## config.mk

```make
export PLATFORM = asap7
export DESIGN_NAME = mc_controller
export DESIGN_NICKNAME = d
export VERILOG_FILES = /design/src/rtl/mc_controller.sv
export SDC_FILE = /design/constraint.sdc
export NUM_CORES = 1
export LEC_CHECK = 0
export BUFFER_PORTS_ARGS = -buffer_cell BUFx2_ASAP7_75t_R
export CAP_MARGIN = 20
export CORE_MARGIN = 1.5
export CORE_UTILIZATION = 35
export CORNER = WC
export DETAILED_ROUTE_END_ITERATION = 12
export PLACE_DENSITY = 0.73
export SLEW_MARGIN = 25
export SYNTH_ARGS = -nofsm -noshare
export SYNTH_HDL_FRONTEND = slang
export SYNTH_SLANG_ARGS = --single-unit
```

## constraint.sdc

```tcl
# times in ps, capacitances in fF
create_clock -name clk -period 570 [get_ports clk]
set_input_delay 28.5 -clock clk [delete_from_list [all_inputs] [get_ports clk]]
set_output_delay 28.5 -clock clk [all_outputs]
set_load 2 [all_outputs]
```

## src/rtl/mc_controller.sv

```systemverilog
// Multicycle MIPS control FSM: steps a shared-memory, single-ALU datapath
// through fetch/decode/execute/memory/writeback for one instruction at a time.
// Latency: 3 to 5 cycles per instruction when memory answers at once. Each
//   cycle with mem_ready low in FETCH, MEMRD or MEMWR adds one cycle.
// Backpressure: holds mem_req, and its address and strobe selects, stable
//   until mem_ready arrives.
//
// Optional feature: define MC_PERF_CNT_EN to build the cyc/instr/stall
// performance counters. When it is undefined, the counter ports read 0 and
// no counter flops are built.
//
// Ports:
//   clk, reset (synchronous, active-high)
//   op         IR[31:26]; stable from DECODE until the next FETCH
//   zero       ALU zero flag, used for beq/bne
//   mem_ready  the unified memory completes the current access this cycle
//   mem_req/memwrite/iord      memory request, write strobe, address select
//   irwrite/pcen               IR load and PC enable
//   regwrite/regdst/memtoreg   register-file write controls
//   alusrca/alusrcb/zeroext/pcsrc/aluop   datapath mux and ALU controls
//   illegal_op                 one-cycle pulse in DECODE for an unsupported op
//   cyc_cnt/instr_cnt/stall_cnt   performance counters (CNT_W bits)
module mc_controller #(
  parameter int CNT_W = 32
) (
  input  logic             clk,
  input  logic             reset,
  input  logic [5:0]       op,
  input  logic             zero,
  input  logic             mem_ready,
  output logic             mem_req,
  output logic             memwrite,
  output logic             iord,
  output logic             irwrite,
  output logic             pcen,
  output logic             regwrite,
  output logic             regdst,
  output logic             memtoreg,
  output logic             alusrca,
  output logic [1:0]       alusrcb,
  output logic             zeroext,
  output logic [1:0]       pcsrc,
  output logic [2:0]       aluop,
  output logic             illegal_op,
  output logic [CNT_W-1:0] cyc_cnt,
  output logic [CNT_W-1:0] instr_cnt,
  output logic [CNT_W-1:0] stall_cnt
);

  localparam logic [5:0] OP_RTYPE = 6'b000000;
  localparam logic [5:0] OP_J     = 6'b000010;
  localparam logic [5:0] OP_BEQ   = 6'b000100;
  localparam logic [5:0] OP_BNE   = 6'b000101;
  localparam logic [5:0] OP_ADDI  = 6'b001000;
  localparam logic [5:0] OP_ANDI  = 6'b001100;
  localparam logic [5:0] OP_ORI   = 6'b001101;
  localparam logic [5:0] OP_LW    = 6'b100011;
  localparam logic [5:0] OP_SW    = 6'b101011;

  typedef enum logic [3:0] {
    S_IDLE,
    S_FETCH,
    S_DECODE,
    S_MEMADR,
    S_MEMRD,
    S_MEMWB,
    S_MEMWR,
    S_EXEC,
    S_ALUWB,
    S_BRANCH,
    S_IMMEX,
    S_IMMWB,
    S_JUMP
  } state_t;

  state_t state_q, state_d;

  always_ff @(posedge clk) begin
    if (reset) begin
      state_q <= S_IDLE;
    end else begin
      state_q <= state_d;
    end
  end

  always_comb begin
    state_d    = state_q;
    mem_req    = 1'b0;
    memwrite   = 1'b0;
    iord       = 1'b0;
    irwrite    = 1'b0;
    pcen       = 1'b0;
    regwrite   = 1'b0;
    regdst     = 1'b0;
    memtoreg   = 1'b0;
    alusrca    = 1'b0;
    alusrcb    = 2'b00;
    zeroext    = 1'b0;
    pcsrc      = 2'b00;
    aluop      = 3'b000;
    illegal_op = 1'b0;

    case (state_q)
      S_IDLE: begin
        state_d = S_FETCH;
      end

      // PC+4 is computed while the instruction is read. The IR and PC are
      // only updated in the cycle that memory returns the data.
      S_FETCH: begin
        mem_req = 1'b1;
        alusrcb = 2'b01;
        irwrite = mem_ready;
        pcen    = mem_ready;
        if (mem_ready) begin
          state_d = S_DECODE;
        end
      end

      // The ALU speculatively computes the branch target (PC + imm<<2) into
      // ALUOut so that BRANCH can use it without another add.
      S_DECODE: begin
        alusrcb = 2'b11;
        case (op)
          OP_LW, OP_SW:            state_d = S_MEMADR;
          OP_RTYPE:                state_d = S_EXEC;
          OP_BEQ, OP_BNE:          state_d = S_BRANCH;
          OP_ADDI, OP_ANDI, OP_ORI: state_d = S_IMMEX;
          OP_J:                    state_d = S_JUMP;
          default: begin
            // Unsupported opcode: flag it and skip to the next instruction
            // without touching any architectural state.
            illegal_op = 1'b1;
            state_d    = S_FETCH;
          end
        endcase
      end

      S_MEMADR: begin
        alusrca = 1'b1;
        alusrcb = 2'b10;
        state_d = (op == OP_SW) ? S_MEMWR : S_MEMRD;
      end

      S_MEMRD: begin
        mem_req = 1'b1;
        iord    = 1'b1;
        if (mem_ready) begin
          state_d = S_MEMWB;
        end
      end

      S_MEMWB: begin
        regwrite = 1'b1;
        memtoreg = 1'b1;
        state_d  = S_FETCH;
      end

      // The write strobe stays up for the whole access, including stalls.
      S_MEMWR: begin
        mem_req  = 1'b1;
        memwrite = 1'b1;
        iord     = 1'b1;
        if (mem_ready) begin
          state_d = S_FETCH;
        end
      end

      S_EXEC: begin
        alusrca = 1'b1;
        aluop   = 3'b010;
        state_d = S_ALUWB;
      end

      S_ALUWB: begin
        regwrite = 1'b1;
        regdst   = 1'b1;
        state_d  = S_FETCH;
      end

      // The ALU subtracts A-B for the zero flag. The PC is loaded from the
      // target that DECODE left in ALUOut.
      S_BRANCH: begin
        alusrca = 1'b1;
        aluop   = 3'b001;
        pcsrc   = 2'b01;
        pcen    = (op == OP_BNE) ? ~zero : zero;
        state_d = S_FETCH;
      end

      S_IMMEX: begin
        alusrca = 1'b1;
        alusrcb = 2'b10;
        case (op)
          OP_ANDI: begin
            aluop   = 3'b011;
            zeroext = 1'b1;
          end
          OP_ORI: begin
            aluop   = 3'b100;
            zeroext = 1'b1;
          end
          default: aluop = 3'b000;
        endcase
        state_d = S_IMMWB;
      end

      S_IMMWB: begin
        regwrite = 1'b1;
        state_d  = S_FETCH;
      end

      S_JUMP: begin
        pcsrc   = 2'b10;
        pcen    = 1'b1;
        state_d = S_FETCH;
      end

      default: begin
        state_d = S_IDLE;
      end
    endcase

    // Reset takes effect on the outputs in the same cycle it is raised, so
    // an in-flight memory access is abandoned without waiting for the edge.
    if (reset) begin
      state_d    = S_IDLE;
      mem_req    = 1'b0;
      memwrite   = 1'b0;
      iord       = 1'b0;
      irwrite    = 1'b0;
      pcen       = 1'b0;
      regwrite   = 1'b0;
      regdst     = 1'b0;
      memtoreg   = 1'b0;
      alusrca    = 1'b0;
      alusrcb    = 2'b00;
      zeroext    = 1'b0;
      pcsrc      = 2'b00;
      aluop      = 3'b000;
      illegal_op = 1'b0;
    end
  end

`ifdef MC_PERF_CNT_EN
  logic [CNT_W-1:0] cyc_q, instr_q, stall_q;
  logic             stall_cyc;

  // A stall is any cycle spent waiting on memory.
  assign stall_cyc = ((state_q == S_FETCH) || (state_q == S_MEMRD) ||
                      (state_q == S_MEMWR)) && !mem_ready;

  always_ff @(posedge clk) begin
    if (reset) begin
      cyc_q   <= '0;
      instr_q <= '0;
      stall_q <= '0;
    end else begin
      cyc_q <= cyc_q + CNT_W'(1);
      // Counted on the edge that enters DECODE, so the new count is already
      // visible during the DECODE cycle.
      if (state_d == S_DECODE) begin
        instr_q <= instr_q + CNT_W'(1);
      end
      if (stall_cyc) begin
        stall_q <= stall_q + CNT_W'(1);
      end
    end
  end

  assign cyc_cnt   = cyc_q;
  assign instr_cnt = instr_q;
  assign stall_cnt = stall_q;
`else
  assign cyc_cnt   = '0;
  assign instr_cnt = '0;
  assign stall_cnt = '0;
`endif

endmodule

```

==> summary.txt <==
Detailed routing
  – Detailed Route Iter0 Violations: 15
  – # DRC: 0
  – DR WL/cell: 1.63 um
  – Vias per std cell: 4.98
  – Via Count: 1,375
  – Final wirelength: 449 um
  – Detail Route Antenna Nets: 0
  – Initial DRT Pass Iterations: 3

STA
  – Final setup viols: 0
  – Clock skew: 2.56 ps
  – Fmax: 2.16 GHz
  – Pins Over Slew Limit: 0
  – RSZ-0062 raised after global routing: false
  – Final hold viol count: 0
  – Fin crit share: 81.3%
  – Tmin final: 463 ps
  – Final WS setup: 107 ps
  – Slew @ Worst Pin: 172 ps
  – Setup total negative slack: 0 ps
  – Relative slew slack: 46.4%

Pwr
  – Leakage dissipation: 0.173 uW
  – Power Density: 2310 mW/mm2
  – Maximum VDD drop: 0.573 mV

Critical path
  – Critical path buffers and inverters: 2
  – Critical R2R Launch: state_q[2]
  – Worst R2R Path Depth: 5
  – CP cell instances: INVx1, AND3x1, AND5x2, AO32x1, BUFx2
  – Worst Setup End Kind: output port
  – Worst Path Arrival: 435 ps
  – R2r setup slk: 159 ps
  – Largest stage delay, worst path: 134 ps
  – CP max FO: 15
  – CP top delay family: flip-flops
  – Crit path max-delay cell type: DFFHQNx1
  – WP data required: 542 ps
  – Crit start category: flop
  – RR Endpoint: state_q[3]
  – Type of the worst setup path: flop to output port

Global routing
  – Total track usage: 4.89%
  – Gr ovfl total: 0
  – Largest net degree at the start of global routing: 16
  – First-pass GRT wire length: 648 um
  – Vias in the first global route: 1,357

Place
  – Number of port buffers: 27
  – Pre-CTS WS: 158 ps
  – Post-Place Cells: 273
  – RD Place Congestion: 0.516
  – Dpl hpwl: 399 um

Floorplan
  – I/O pin cnt: 124
  – Std-Cell Rows: 26
  – Total core area: 50.0 um2
  – Die height: 10.2 um
  – Initial core utilization: 36.0%
  – Die W: 10.2 um
  – Die ar.: 103 um2

Logic synthesis
  – Syn_area_per_cell: 0.0895 um2
  – Sequential area share after synthesis: 6.48%
  – Synth Cell Area: 18.0 um2
  – Yosys reg bits: 4
  – Synth Instances: 201
  – Synthesis Warnings: 1
  – Synth unique cells: 29

Hold path
  – Hold depth: 2
  – Hold wc startpoint: reset
  – Min-Delay Path Class: primary input to flop
  – Hold endpoint: state_q[1]

Cells and area
  – Proportion of layout cells with a drive suffix above 1: 26.8%
  – # nets final: 236
  – Synthesis-to-layout area growth: 0.728%
  – Diode count: 0
  – Largest regs: state_q: 4 flops
  – Biggest register: state_q
  – Max reg flops: 4
  – Finished Layout Cells: 276

Clock tree
  – H-tree lvl count: 1
  – Clk buf depth: 2
  – Setup repair bufs after CTS: 0
  – CTS clk-pin slew, worst paths: 16 ps
  – Total CTS buffers: 3
  – Hold Buf Count CTS: 0
  – Post-CTS Resized: 0
  – Root buf cell: BUFx2
  – Clock sinks: 4
  – CTS tree: done
  – Later-pin clock latency in the skew report: 50 ps

Flow run
  – Max_cap viols: 0

Outcome
  – Outcome: finished, final reports clean
synth_stat cells:
cell | instances | area [um2]
TIELOx1 | 1 | 0.0437
BUFx2 | 100 | 7.29
NOR2x1 | 5 | 0.437
AND5x2 | 1 | 0.292
AND4x2 | 2 | 0.233
AO32x1 | 1 | 0.117
INVx2 | 1 | 0.0583
AO21x1 | 4 | 0.350
AO211x2 | 2 | 0.467
AOI211x1 | 1 | 0.175
AOI21x1 | 2 | 0.233
OA21x2 | 5 | 0.510
AND2x2 | 6 | 0.525
XOR2x2 | 1 | 0.160
OR2x2 | 4 | 0.350
OR3x1 | 8 | 0.700
BUFx6f | 4 | 0.583
OAI22x1 | 1 | 0.146
AO221x2 | 1 | 0.160
OR4x1 | 5 | 0.510
DFFHQNx1 | 4 | 1.17
AND4x1 | 8 | 0.816
OR4x2 | 1 | 0.117
AND3x1 | 6 | 0.525
INVx1 | 12 | 0.525
INVx3 | 1 | 0.0729
AOI221x1 | 1 | 0.204
OA211x2 | 3 | 0.350
NAND2x1 | 10 | 0.875
area by class of cell:
class / instances / area (um2)
Fill cell: 296 / 31.9
Multi-Input combinational cell: 78 / 8.25
Tie cell: 96 / 4.20
Timing Repair Buffer: 29 / 2.11
Tap cell: 52 / 1.52
Sequential cell: 4 / 1.17
Inverter: 14 / 0.656
Clock buffer: 3 / 0.219
cells by family (layout without fill, tap and decap cells):
kind of cell,after synthesis,in the layout,share of synthesized area (%)
buffers and inverters,118,46,47.4
AND/OR/NAND/NOR,56,56,29.9
AO/OA/AOI/OAI,21,21,15.1
flip-flops,4,4,6.48
other,1,96,0.243
XOR/XNOR,1,1,0.891
layer usage:
layer  track usage (%)  wire length [um]  vias up
M3                8.42               173      160
M5                3.03                51        0
M1                   -                 -      517
M2                9.08               149      637
M6                   0                 0        0
M7                   0                 0        -
M4                3.85                75       61
per-stage QoR:
stage	cell area, um2	util, %	hold WS, ps	total power [uW]
floorplan	22.1	-	50.7	40.6
detailed placement	17.9	35.8	77.9	34.7
CTS	18.1	36.2	21.9	41.4
finish	18.1	36.2	25.2	41.9
global route	18.1	36.2	23.4	44.3
global placement	17.9	35.8	78.3	34.7
worst reg2reg max path, stage by stage (launching register included):
cell	delay, ps
DFFHQNx1	144
INVx1	61
AND2x2	50
OA211x2	60
OR3x1	54
AOI21x1	20
worst max path at each step:
stage | to | cells after the start | slack (ps) | from
floorplan | aluop[1] | 5 | 222 | state_q[3]
global placement | state_q[3] | 5 | 166 | state_q[2]
detailed placement | state_q[3] | 5 | 158 | state_q[2]
CTS | aluop[1] | 5 | 106 | state_q[3]
global route | aluop[1] | 5 | 89 | state_q[3]
finish | aluop[1] | 5 | 107 | state_q[3]
power by group:
part / internal (uW) / switching, uW / leakage, uW
clock: 4.12 / 2.56 / 0.00283
sequential: 7.75 / 0.806 / 0.0109
combinational: 8.14 / 18.4 / 0.159
layout by cell type, fill, tap and decap left out, drive strengths merged, types with 2 or more instances in the layout:
cell     n
AO21     4
DFFHQN   4
OA211    3
AO211    2
AOI21    2
OR3      8
AND3     6
INV     14
AND2     6
NAND2   10
TIELO   96
OR2      4
BUF     32
OA21     5
AND4    10
OR4      6
NOR2     5
Power figures use the tool's default switching activity.
